===== src/rtl/fifo_wr_arbiter.sv =====
// Round-robin arbiter sharing one FIFO write port among NUM_REQ valid/ready
// producers, granting bursts of up to MAX_BURST beats and tagging each beat
// with its source ID.
// Ports:
//   clock, rst           clock, asynchronous active-low reset
//   req_valid/req_data   per-producer valid and flattened data (producer i at
//                        [i*DATA_WIDTH +: DATA_WIDTH])
//   req_ready            per-producer ready, one-hot or zero
//   fifo_full            FIFO full flag
//   fifo_wr_en/fifo_din  FIFO write enable and data
//   fifo_id              source ID of the current beat (sideband ID FIFO)
//   grant_id             currently granted producer
//   busy                 high while a producer holds the grant
module fifo_wr_arbiter #(
  parameter int unsigned NUM_REQ    = 4,
  parameter int unsigned DATA_WIDTH = 64,
  parameter int unsigned MAX_BURST  = 4,
  localparam int unsigned ID_WIDTH  = $clog2(NUM_REQ)
) (
  input  logic                            clock,
  input  logic                            rst,
  input  logic [NUM_REQ-1:0]              req_valid,
  input  logic [NUM_REQ*DATA_WIDTH-1:0]   req_data,
  output logic [NUM_REQ-1:0]              req_ready,
  input  logic                            fifo_full,
  output logic                            fifo_wr_en,
  output logic [DATA_WIDTH-1:0]           fifo_din,
  output logic [ID_WIDTH-1:0]             fifo_id,
  output logic [ID_WIDTH-1:0]             grant_id,
  output logic                            busy
);

  localparam int unsigned CNT_WIDTH = $clog2(MAX_BURST + 1);

  typedef enum logic {
    IDLE  = 1'b0,
    GRANT = 1'b1
  } state_e;

  state_e                state_q, state_d;
  logic [ID_WIDTH-1:0]   grant_id_q, grant_id_d;
  logic [ID_WIDTH-1:0]   last_grant_q, last_grant_d;
  logic [CNT_WIDTH-1:0]  beat_cnt_q, beat_cnt_d;

  logic                  arb_found;
  logic [ID_WIDTH-1:0]   arb_id;
  logic [ID_WIDTH-1:0]   arb_base;
  logic [ID_WIDTH-1:0]   arb_cand;
  logic [CNT_WIDTH-1:0]  beat_inc;
  logic                  sel_valid;

  // Round-robin search starting one past the base, explicit modulo wrap.
  // While granted, the base is the current owner so a releasing producer
  // ranks last in the same-edge re-arbitration.
  always_comb begin : arb_search
    arb_found = 1'b0;
    arb_id    = '0;
    arb_cand  = '0;
    arb_base  = (state_q == GRANT) ? grant_id_q : last_grant_q;
    for (int unsigned k = 1; k <= NUM_REQ; k++) begin
      arb_cand = ID_WIDTH'((32'(arb_base) + k) % NUM_REQ);
      if (!arb_found && req_valid[arb_cand]) begin
        arb_found = 1'b1;
        arb_id    = arb_cand;
      end
    end
  end

  // Write-port drive; control depends only on state, req_valid and fifo_full.
  always_comb begin : port_drive
    req_ready  = '0;
    fifo_wr_en = 1'b0;
    fifo_din   = '0;
    busy       = 1'b0;
    sel_valid  = req_valid[grant_id_q];
    if (state_q == GRANT) begin
      busy                  = 1'b1;
      req_ready[grant_id_q] = !fifo_full;
      fifo_wr_en            = sel_valid & !fifo_full;
      for (int unsigned i = 0; i < NUM_REQ; i++) begin
        if (grant_id_q == ID_WIDTH'(i)) begin
          fifo_din = req_data[i*DATA_WIDTH +: DATA_WIDTH];
        end
      end
    end
  end

  assign fifo_id  = grant_id_q;
  assign grant_id = grant_id_q;

  // Next-state: grant, burst counting, release and same-edge re-arbitration.
  always_comb begin : next_state
    state_d      = state_q;
    grant_id_d   = grant_id_q;
    last_grant_d = last_grant_q;
    beat_cnt_d   = beat_cnt_q;
    beat_inc     = beat_cnt_q + CNT_WIDTH'(1);
    case (state_q)
      IDLE: begin
        if (arb_found) begin
          state_d    = GRANT;
          grant_id_d = arb_id;
          beat_cnt_d = '0;
        end
      end
      GRANT: begin
        if (fifo_wr_en) begin
          beat_cnt_d = beat_inc;
        end
        // Release on a completed burst or a dropped valid (even when full).
        if (!sel_valid || (fifo_wr_en && (beat_inc == CNT_WIDTH'(MAX_BURST)))) begin
          last_grant_d = grant_id_q;
          beat_cnt_d   = '0;
          if (arb_found) begin
            grant_id_d = arb_id;
          end else begin
            state_d = IDLE;
          end
        end
      end
      default: begin
        state_d = IDLE;
      end
    endcase
  end

  // State registers; after reset producer 0 is first in line.
  always_ff @(posedge clock or negedge rst) begin
    if (!rst) begin
      state_q      <= IDLE;
      grant_id_q   <= '0;
      last_grant_q <= ID_WIDTH'(NUM_REQ - 1);
      beat_cnt_q   <= '0;
    end else begin
      state_q      <= state_d;
      grant_id_q   <= grant_id_d;
      last_grant_q <= last_grant_d;
      beat_cnt_q   <= beat_cnt_d;
    end
  end

endmodule


===== config.mk =====
export PLATFORM = ihp-sg13g2
export DESIGN_NAME = fifo_wr_arbiter
export DESIGN_NICKNAME = d
export VERILOG_FILES = /design/src/rtl/fifo_wr_arbiter.sv
export SDC_FILE = /design/constraint.sdc
export NUM_CORES = 1
export LEC_CHECK = 0
export BUFFER_PORTS_ARGS = -buffer_cell sg13g2_buf_2
export CORE_ASPECT_RATIO = 1.4
export CORE_MARGIN = 24
export CORE_UTILIZATION = 33
export CTS_CLUSTER_DIAMETER = 50
export DETAILED_ROUTE_END_ITERATION = 8
export GPL_TIMING_DRIVEN = 0
export PLACE_DENSITY = 0.88
export SLEW_MARGIN = 20
export SYNTH_ARGS = -nofsm -noshare
export SYNTH_HDL_FRONTEND = slang
export SYNTH_SLANG_ARGS = --single-unit

===== constraint.sdc =====
create_clock -name clock -period 1.01 [get_ports clock]
set_input_delay 0.101 -clock clock [delete_from_list [all_inputs] [get_ports clock]]
set_output_delay 0.101 -clock clock [all_outputs]
set_load 0.05 [all_outputs]

==> key figures, run 1 <==
Run status
  • Result of the run: finished, violations left
  • Violated checks: setup timing

Setup path
  • CP max stage delay: around 250 ps
  • Data arrival time of the critical path: roughly 1100 ps
  • Cell type with the highest occurrence count on the critical path: buf_16
  • CP Data Required Time: 910 ps
  • Type of origin of the critical path: flip-flop
  • Type of destination of the critical path: primary output
  • Critical-path top delay cell: mux4_1
  • Top fanout value on the critical path: 8
  • Type of the worst setup path: reg -> out
  • Critical-path cell list: buf_16, buf_16, buf_16, mux4_1, and2_2, buf_8

Placement
  • Cells after DPL: about 580
  • Detail Placement HPWL: between 20,000 and 25,000 um
  • Number of I/O port buffers: around 330
  • Global placer's final weighted congestion: ~0.67

Power and ir drop
  • Fraction of power spent switching nets: between 40 and 50%
  • Static leakage: roughly 300 nW
  • Sequential cell fraction of total power: 4.6%
  • Comb pwr share: 94.0%
  • Power density cells: 1460 nW/um^2
  • P_sw: a little under 6 mW
  • Internal power consumption: roughly 8.5 mW
  • Clk pwr share: under 10%
  • Largest vdd supply drop: 11.3 mV

Synth
  • Total nets after synthesis: 482
  • Number of distinct library cell variants in the gate-level netlist after synthesis: 23
  • Avg Inst Size Synth: ~19 um^2
  • Share of the synthesized area in compound gates (AO/OA/AOI/OAI): between 4 and 5%
  • Mapped Cells: around 220
  • Syn Std Cell Area: about 4200 um^2
  • Dominant cell type by area after synthesis: mux4_1
  • Proportion of synthesized chip area in sequential cells: a little under a tenth
  • Portion of netlist area occupied by mux cells: 60.4%
  • Synthesis warning total: 1
  • Simple-Gate Fraction of Synth Area: about a fifth
  • Share of Yosys cell area claimed by the top area cell type: roughly three fifths
  • Xor and xnor fraction of the mapped netlist area: 0%
  • Combinational family with the most area after synthesis: multiplexers
  • Biggest area contributors in the synthesized netlist: mux4_1 59%, and2_1 14%, dfrbpq_1 9.4%, buf_1 2.8%, buf_2 2.2%
  • Number of flip-flops and latches in the synthesized netlist: 8

Detailed routing
  • Routed wire length: 32,400 um
  • Metal4 Routed Length: between 3000 and 4000 um
  • Remaining antenna violation count after routing: 0
  • TritonRoute pass-1 iters: 5
  • First-iteration detailed-routing DRC count: around 480
  • Via count: 4,149
  • Routed length on Metal3: ~13,000 um
  • Metal2 layer wirelength in the final routing: ~16,000 um
  • Average via count per standard cell: just under 7
  • Wirelength per Cell: approximately 54 um
  • Remaining design rule violation count: 0

Floorplan
  • Area of the placeable core: ~12,000 um^2
  • Area enclosed by the die boundary: between 20,000 and 30,000 um^2
  • Number of placement rows: 34
  • Starting utilization of the core area: roughly a third
  • Vert. Die Dim: ~180 um
  • Tap cells: 0
  • Die Width: about 140 um
  • I/O pin cnt: ~340

Clock network
  • Number of buffers added to fix hold violations after cts: 0
  • H-tree depth: 1
  • Clk buf depth: 2
  • Clock input transition at the sequential cells of the worst setup and hold paths: ~40 ps
  • Clock Tree Root: buf_4
  • Clock tree from TritonCTS: done
  • Insertion delay to the later sink of the worst-skew pair: around 170 ps
  • Clock buffer count from CTS: 3
  • Number of sinks handled by clock tree synthesis: 8

Timing
  • Setup violation total in the final timing report: 73
  • Final Max Slew Viols: 0
  • Number of max-fanout violations in the final report: 0
  • Final critical delay including setup and external delays: between 1000 and 1500 ps
  • Max-slew headroom at the worst pin: between 90 and 100%
  • Final Worst Setup Slack: -208 ps
  • Fraction of the cycle the final worst path needs: 121%
  • Max Clock Skew: roughly 0.6 ps
  • Final hold vios: 0
  • Maximum clock rate: between 800 and 900 MHz
  • Transition time at the pin with the least slew margin: between 200 and 250 ps
  • RSZ-0062 raised after global routing: yes

Global route
  • First-pass GRT wire length: approximately 39,000 um
  • Number of antenna violations at the first check in global routing: 0
  • Via count of the first global-routing pass: 3,873
  • Combined global-route utilization of all metal layers: 14.9%
  • Maximum number of pins on one net before global-route repair: 9
  • GR Overflow Total: 0

Cells and area
  • Post-Route Utilization: 81.3%
  • Final Instance Count excl. Fillers: 600
  • Proportion of layout cells with a drive suffix above 1: 79.3%
  • Layout Area Growth over Synthesis: 137%
  • Number of antenna diodes: 0
  • Post-layout net count: between 800 and 900

Hold path
  • Type of the tightest min-delay check: in -> reg

Flow run
  • Total of max-cap violations: 0
[stage by stage]
stage          total power, mW  hold slack (ps)  cell area [um^2]  TNS (ps)  worst slack (ps)
4_1_cts                   13.6              177              9680     -9440              -170
2_1_floorplan             7.65              198              4390     -1460             -97.8
3_5_place_dp              9.90              283              7590    -43110              -722
6_report                  14.5              175              9940    -10970              -208
3_3_place_gp              9.59              271              7420     -7950              -179
5_1_grt                   14.8              185              9940    -13670              -251
[repair_timing]
action | 4_1_cts | 5_1_grt
gates resized for setup | 256 | 22
setup buffers | 14 | 8
pin swaps | 37 | 32
endpoints found under the setup margin | 76 | 76
[state kept, by name, indices dropped and copies added (netlist names)]
signal,cells
beat_cnt_q,3
fifo_id,2
state_q,1
last_grant_q,2
[critical path: cells and delay by family (launching register included)]
kind,cells,cell delay [ps]
simple gates,1,120
buf+inv,4,350
mux,1,250
flops,1,220
[cell families (layout without fill, tap and decap cells)]
group           after synthesis  count (layout)
compound gates               17              17
buf+inv                      35             416
flops                         8               8
mux                          68              68
simple gates                 91              91
[synth_stat cells]
master,number
or4_1,1
nand3b_1,1
nand3_1,2
buf_1,16
and2_1,64
buf_8,1
a221oi_1,2
a21oi_1,5
or2_1,1
o21ai_1,8
nor2_1,6
a21o_1,2
dfrbpq_1,8
nand2_1,10
inv_1,7
mux2_1,3
nor2b_1,2
and3_1,1
buf_4,1
buf_2,10
nor4_1,2
nand2b_1,1
mux4_1,65
[power by group through the flow]
stage	combinational [mW]	clock, mW	sequential [mW]
floorplan	6.94	0	0.703
global placement	8.94	0	0.655
detailed placement	9.24	0	0.662
CTS	12.8	0.196	0.658
global route	13.9	0.217	0.669
finish	13.6	0.204	0.663
[worst paths after layout]
path | slack, ps | startpoint | end | cells past startpoint
min in group asynchronous | 200 | rst | fifo_id[0] | 1
hold / removal | 180 | req_valid[2] | state_q | 2
setup / recovery | -210 | fifo_id[1] | fifo_din[45] | 6
hold reg to reg | 310 | last_grant_q[0] | last_grant_q[0] | 2
setup reg to reg | -130 | fifo_id[1] | fifo_id[0] | 6
max in group asynchronous | 790 | rst | beat_cnt_q[2] | 1
[final cells by class]
type / count / area [um^2]
Timing Repair Buffer: 380 / 5150
Multi-Input combinational cell: 176 / 3690
Fill cell: 392 / 2280
Buffer: 25 / 608
Sequential cell: 8 / 397
Clock buffer: 4 / 50.8
Inverter: 7 / 45.4
[layout by cell type, fill, tap and decap left out]
master    Yosys  routed
mux2_1        3       3
a21oi_1       5       3
nand2_1      10       5
nor4_1        2       1
inv_4         0       1
nor2_2        0       4
nand2b_1      1       1
a221oi_1      2       2
nor4_2        0       1
o21ai_1       8       8
buf_2        10     277
buf_1        16      14
nor2b_1       2       2
nand3_1       2       2
and2_2        0      64
dfrbpq_1      8       5
a21oi_2       0       2
a21o_1        2       2
or2_1         1       1
buf_4         1       3
mux4_1       65      65
buf_16        0      20
inv_1         7       5
inv_2         0       1
or4_1         1       1
dfrbpq_2      0       3
and3_1        1       1
nand2_2       0       5
nor2_1        6       2
nand3b_1      1       1
buf_8         1      95
[routing by layer]
layer   part of all wire, %  vias to the layer above  global-route usage [%]
Metal1                    -                     1704                       -
Metal2                   48                     2053                    36.9
Metal3                   41                      384                    21.3
Metal4                   11                        8                    3.10
Metal5                 0.14                        -                       0
(Power assumes the default switching activity.)
==> run 2, diff against run 1 <==
--- a/config.mk
+++ b/config.mk
@@ -13,6 +13,7 @@
 export DETAILED_ROUTE_END_ITERATION = 8
 export GPL_TIMING_DRIVEN = 0
 export PLACE_DENSITY = 0.88
+export SETUP_SLACK_MARGIN = 0.5
 export SLEW_MARGIN = 20
 export SYNTH_ARGS = -nofsm -noshare
 export SYNTH_HDL_FRONTEND = slang
==> run 2 against run 1 <==
The flow still finishes with violations (setup timing). Combinational power increased by 6%. Sequential share of layout area decreased by 0.22 points. Design area increased by 5.9%. Total power increased by 5.1%. Final cell count increased by 2.0%. Critical endpoint is now fifo_din[43]. Largest power group unchanged.
==> key figures, run 2 (same netlist as run 1, synthesis figures left out) <==
Setup path
  • Type of destination of the critical path: primary output
  • Critical-path cell list: buf_8, buf_16, buf_8, buf_16, mux4_1, and2_2, buf_8
  • Number of buffer and inverter stages on the critical path: 5
  • CP Data Required Time: slightly above 900 ps
  • Cell type with the highest occurrence count on the critical path: buf_8
  • Top fanout value on the critical path: 8
  • Type of origin of the critical path: flip-flop
  • Type of the worst setup path: reg -> out
  • Critical path's top delay family: buffers and inverters
  • CP max stage delay: about 250 ps
  • Data arrival time of the critical path: 1140 ps
  • Source of the worst register-to-register timing path: fifo_id[1]
  • Start point of the critical path: fifo_id[1]
  • Critical-path top delay cell: mux4_1

Detailed routing
  • Remaining antenna violation count after routing: 0
  • TritonRoute pass-1 iters: 4
  • Remaining design rule violation count: 0
  • Routed wire length: roughly 30,000 um
  • Wirelength per Cell: 50.0 um
  • First-iteration detailed-routing DRC count: about 400
  • Average via count per standard cell: between 6 and 7
  • Via count: between 4,000 and 5,000

Floorplan
  • Area of the placeable core: roughly 12,000 um^2
  • Tap cells: 0
  • Area enclosed by the die boundary: approximately 26,000 um^2
  • Die Width: roughly 140 um
  • Vert. Die Dim: between 150 and 200 um
  • Starting utilization of the core area: between 30% and 40%
  • Number of placement rows: 34
  • I/O pin cnt: 337

Power and ir drop
  • Static leakage: 283 nW
  • Power density cells: between 1000 and 1500 nW/um^2
  • Comb pwr share: between 90 and 100%
  • Largest vdd supply drop: between 15 and 20 mV
  • Internal power consumption: roughly 9.2 mW
  • Sequential cell fraction of total power: ~4.2%
  • Fraction of power spent switching nets: approximately two fifths
  • Clk pwr share: under 10%
  • P_sw: between 6 and 7 mW

Cells and area
  • Post-layout net count: about 900
  • Sequential cell area: 397 um^2
  • # fillers: around 350
  • Max reg flops: 3
  • Top library cells by usage in the layout, fill and taps aside: 272 x buf_2, 100 x buf_8, 65 x mux4_1
  • Register name with the most flops: beat_cnt_q
  • Proportion of layout cells with a drive suffix above 1: 79.7%
  • Most common library cell in the layout ignoring fill and taps: buf_2
  • Final Instance Count excl. Fillers: 612
  • Layout Area Growth over Synthesis: 151%
  • Number of antenna diodes: 0
  • Multi-input gate area: about 3700 um^2
  • Post-Route Utilization: between 80 and 90%

Clock network
  • Clock buffer count from CTS: 3
  • Number of buffers added to fix hold violations after cts: 0
  • Clk buf depth: 2
  • Number of sinks handled by clock tree synthesis: 8
  • Clock Tree Root: buf_4
  • H-tree depth: 1
  • Clock tree from TritonCTS: done
  • Insertion delay to the later sink of the worst-skew pair: around 160 ps
  • Clock input transition at the sequential cells of the worst setup and hold paths: roughly 40 ps

Timing
  • Final Max Slew Viols: 0
  • Max-slew headroom at the worst pin: between 90% and 100%
  • Final Worst Setup Slack: -234 ps
  • Final hold slack: between 200 and 250 ps
  • Maximum clock rate: ~800 MHz
  • Number of max-fanout violations in the final report: 0
  • Max Clock Skew: between 1 and 1.5 ps
  • RSZ-0062 raised after global routing: yes
  • Fraction of the cycle the final worst path needs: 123%
  • Final critical delay including setup and external delays: about 1200 ps
  • Setup violation total in the final timing report: 75
  • Transition time at the pin with the least slew margin: about 210 ps
  • Final hold vios: 0

Placement
  • Cells after DPL: 577
  • Detail Placement HPWL: about 22,000 um
  • Global placer's final weighted congestion: between 0.6 and 0.7
  • Number of I/O port buffers: around 330

Global route
  • Number of antenna violations at the first check in global routing: 0
  • First-pass GRT wire length: ~40,000 um
  • GR Overflow Total: 0
  • Maximum number of pins on one net before global-route repair: 9
  • Via count of the first global-routing pass: around 3,900
  • Combined global-route utilization of all metal layers: between 10% and 20%

Hold path
  • Type of the tightest min-delay check: in -> async

Run status
  • Violated checks: setup timing
  • Result of the run: finished, violations left

Flow run
  • Total of max-cap violations: 0
==> run 2: area by class of cell <==
cell class | count | share of cell area (%)
timing repair buffer | 389 | 52.8
multi-input combinational | 176 | 35.1
buffer | 28 | 7.38
sequential | 8 | 3.78
clock buffer | 4 | 0.483
inverter | 7 | 0.431
==> run 2: power groups by stage <==
| stage | sequential, mW | combinational (mW) | clock, mW |
|---|---|---|---|
| finish | 0.644 | 14.4 | 0.197 |
| global route | 0.652 | 14.8 | 0.212 |
| CTS | 0.646 | 13.3 | 0.196 |
| detailed placement | 0.657 | 9.38 | 0 |
| global placement | 0.654 | 9.07 | 0 |
| floorplan | 0.712 | 7.03 | 0 |
==> run 2: timing repair <==
action / 4_1_cts / 5_1_grt
pin swaps: 38 / 40
endpoints found under the setup margin: 81 / 81
gates resized for setup: 287 / 24
setup buffers: 14 / 17
==> run 2: per-stage QoR <==
stage                     total power [mW]  setup TNS [ps]  cell area [um^2]  worst slack (ps)
after CTS                             14.2          -11020             10100              -219
after detailed placement              10.0          -40530              7640              -743
after floorplan                       7.74           -1420              4430             -97.8
final                                 15.3          -12740             10500              -234
after global routing                  15.6          -15750             10500              -275
after global placement                9.73           -4210              7460              -113
==> run 2: worst paths after layout <==
check | to | slack (ps) | cells past startpoint
setup / recovery | fifo_din[43] | -230 | 7
hold / removal | last_grant_q[1] | 200 | 1
setup reg to reg | fifo_id[0] | -170 | 7
hold reg to reg | last_grant_q[0] | 300 | 2
max in group asynchronous | fifo_id[1] | 790 | 1
min in group clock | state_q | 220 | 2
==> run 2: worst reg2reg max path: cells and delay by family (launching register included) <==
kind	cells	stage delay, ps
DFF	1	190
muxes	1	260
buffers and inverters	3	270
AOI/OAI and AO/OA	3	330
==> run 2: layer usage <==
metal | wire, um | track usage, % | part of all wire (%) | vias up
Metal1 | - | - | - | 1718
Metal2 | 15900 | 38.5 | 52 | 2043
Metal3 | 12100 | 20.3 | 40 | 321
Metal4 | 2560 | 1.47 | 8.4 | 6
Metal5 | 16 | 0 | 0.052 | -
==> run 3, diff against run 2 <==
--- a/config.mk
+++ b/config.mk
@@ -5,14 +5,14 @@
 export SDC_FILE = /design/constraint.sdc
 export NUM_CORES = 1
 export LEC_CHECK = 0
-export BUFFER_PORTS_ARGS = -buffer_cell sg13g2_buf_2
 export CORE_ASPECT_RATIO = 1.4
 export CORE_MARGIN = 24
-export CORE_UTILIZATION = 33
+export CORE_UTILIZATION = 61
 export CTS_CLUSTER_DIAMETER = 50
 export DETAILED_ROUTE_END_ITERATION = 8
+export DONT_BUFFER_PORTS = 1
 export GPL_TIMING_DRIVEN = 0
-export PLACE_DENSITY = 0.88
+export PLACE_DENSITY = 0.87
 export SETUP_SLACK_MARGIN = 0.5
 export SLEW_MARGIN = 20
 export SYNTH_ARGS = -nofsm -noshare
==> run 3 against run 2 <==
The run still ends with setup timing unresolved. Utilization rose by 8.0 points. Design area fell by 41%. Clock skew rose by 3.4 ps. Clock-buffer cell count did not move. Final cell count fell by 55%. Worst setup slack got worse by 160 ps. Sequential cell count did not move. Total power fell by 23%. Register-to-register slack got worse by 230 ps. First-iteration DRC count rose by 13%.
==> key figures, run 3 (same netlist as run 1, synthesis figures left out) <==
Cells and area
  • Max reg flops: 3
  • # fillers: 115
  • Multi-input gate area: about 3700 um^2
  • Post-layout net count: 539
  • Number of antenna diodes: 0
  • Post-Route Utilization: between 90% and 100%
  • Final Instance Area: 6190 um^2
  • Most common library cell in the layout ignoring fill and taps: mux4_1
  • Proportion of layout cells with a drive suffix above 1: roughly 56%
  • Sequential cell area: 397 um^2
  • Top library cells by usage in the layout, fill and taps aside: 65 x mux4_1, 64 x and2_2, 32 x buf_8
  • Register name with the most flops: beat_cnt_q
  • Layout Area Growth over Synthesis: 47.7%
  • Final Instance Count excl. Fillers: roughly 280

Floorplan
  • Vert. Die Dim: 146 um
  • Area of the placeable core: approximately 6600 um^2
  • Tap cells: 0
  • Starting utilization of the core area: between 60% and 70%
  • Die Width: approximately 120 um
  • I/O pin cnt: about 340
  • Number of placement rows: 25
  • Area enclosed by the die boundary: about 17,000 um^2

Timing
  • Final critical delay including setup and external delays: 1410 ps
  • Max Clock Skew: approximately 4.4 ps
  • Final Worst Setup Slack: -395 ps
  • Setup total negative slack: -22,260 ps
  • Fraction of the cycle the final worst path needs: 139%
  • Maximum clock rate: between 700 and 800 MHz
  • Setup violation total in the final timing report: 76
  • Transition time at the pin with the least slew margin: between 400 and 500 ps
  • Max-slew headroom at the worst pin: about 81%
  • Number of max-fanout violations in the final report: 0
  • RSZ-0062 raised after global routing: yes
  • Final Max Slew Viols: 0
  • Final hold vios: 0
  • Final hold slack: 27.3 ps

Placement
  • Cells after DPL: between 200 and 250
  • Area post-placement: 4610 um^2
  • Number of I/O port buffers: 0
  • Detail Placement HPWL: approximately 19,000 um
  • Worst slack at placement: -745 ps
  • Global placer's final weighted congestion: 0.692

Power and ir drop
  • P_sw: ~5.4 mW
  • Comb pwr share: 91.8%
  • Power density cells: between 1500 and 2000 nW/um^2
  • Largest vdd supply drop: 19.4 mV
  • Fraction of power spent switching nets: roughly 46%
  • Internal power consumption: 6.28 mW
  • Sequential cell fraction of total power: under 10%
  • Static leakage: approximately 120 nW
  • Post-layout power: 11.7 mW
  • Clk pwr share: between 1.5 and 2%

Clock network
  • Clock buffer count from CTS: 3
  • Number of sinks handled by clock tree synthesis: 8
  • Insertion delay to the later sink of the worst-skew pair: 170 ps
  • Clock input transition at the sequential cells of the worst setup and hold paths: about 40 ps
  • Number of buffers added to fix hold violations after cts: 0
  • Clock tree from TritonCTS: done
  • H-tree depth: 1
  • Clock Tree Root: buf_4
  • Clk buf depth: 2

Global route
  • First-pass GRT wire length: around 30,000 um
  • Via count of the first global-routing pass: between 2,000 and 3,000
  • Number of antenna violations at the first check in global routing: 0
  • GR Overflow Total: 0
  • Maximum number of pins on one net before global-route repair: 9
  • Combined global-route utilization of all metal layers: 17.4%

Flow run
  • Total of max-cap violations: 0

Setup path
  • Data arrival time of the critical path: between 1000 and 1500 ps
  • Type of the worst setup path: reg -> reg
  • Worst setup slack for register-to-register paths: -400 ps
  • Top fanout value on the critical path: 8
  • CP Data Required Time: approximately 1000 ps
  • Register-to-Register Path Depth: 7
  • Source of the worst register-to-register timing path: fifo_id[1]
  • Type of destination of the critical path: flip-flop
  • Type of origin of the critical path: flip-flop
  • Reg-to-reg critical path endpoint: fifo_id[0]

Run status
  • Violated checks: setup timing
  • Result of the run: finished, violations left

Detailed routing
  • Routed wire length: between 20,000 and 30,000 um
  • TritonRoute pass-1 iters: 5
  • Via count: around 2,900
  • Remaining antenna violation count after routing: 0
  • First-iteration detailed-routing DRC count: about 450
  • Wirelength per Cell: between 90 and 100 um
  • Average via count per standard cell: approximately 11
  • Remaining design rule violation count: 0

Hold path
  • Type of the tightest min-delay check: in -> async
-- run 3: cell types whose count changed in the layout (fill, tap and decap cells not counted), sizes merged --
cell	previous run	this run
buf	421	84
-- run 3: layout make-up --
| class | count | area share (%) |
|---|---|---|
| inverters | 7 | 0.733 |
| plain buffers | 28 | 10.1 |
| multi-input cells | 176 | 59.7 |
| flip-flops and latches | 8 | 6.42 |
| clock buffers | 4 | 0.821 |
| repair buffers | 52 | 22.2 |
-- run 3: power groups by stage --
stage	Combinational [mW]	Sequential, mW	Clock [mW]
4_1_cts	9.61	0.738	0.195
3_5_place_dp	7.98	0.738	0
2_1_floorplan	7.03	0.712	0
6_report	10.7	0.751	0.208
3_3_place_gp	7.70	0.735	0
5_1_grt	10.9	0.759	0.218
-- run 3: routing by layer --
layer | wire, um | global-route usage (%) | vias up | part of all wire, %
Metal2 | 12700 | 46.3 | 1563 | 49
Metal4 | 3350 | 2.90 | 12 | 13
Metal5 | 55 | 0 | - | 0.21
Metal3 | 9860 | 23.6 | 322 | 38
Metal1 | - | - | 1049 | -
-- run 3: what timing repair did --
| action | CTS | global route |
|---|---|---|
| pin swaps | 65 | 21 |
| setup buffers | 16 | 12 |
| endpoints found under the setup margin | 81 | 81 |
| gates resized for setup | 124 | 24 |
-- run 3: how the worst max path moves through the flow --
stage	start	end	cells after the start
5_1_grt	fifo_id[1]	fifo_id[0]	7
2_1_floorplan	fifo_id[1]	beat_cnt_q[0]	5
3_3_place_gp	fifo_id[1]	beat_cnt_q[0]	5
4_1_cts	fifo_id[1]	fifo_id[1]	6
3_5_place_dp	fifo_id[1]	fifo_din[9]	6
6_report	fifo_id[1]	fifo_id[0]	7
-- run 3: worst max-delay path, cell delays in order (launching register included) --
cell and delay (ps):
dfrbpq_2 280, buf_8 120, buf_16 80, mux4_1 290, o21ai_1 120, o21ai_1 160, buf_1 100, o21ai_1 110
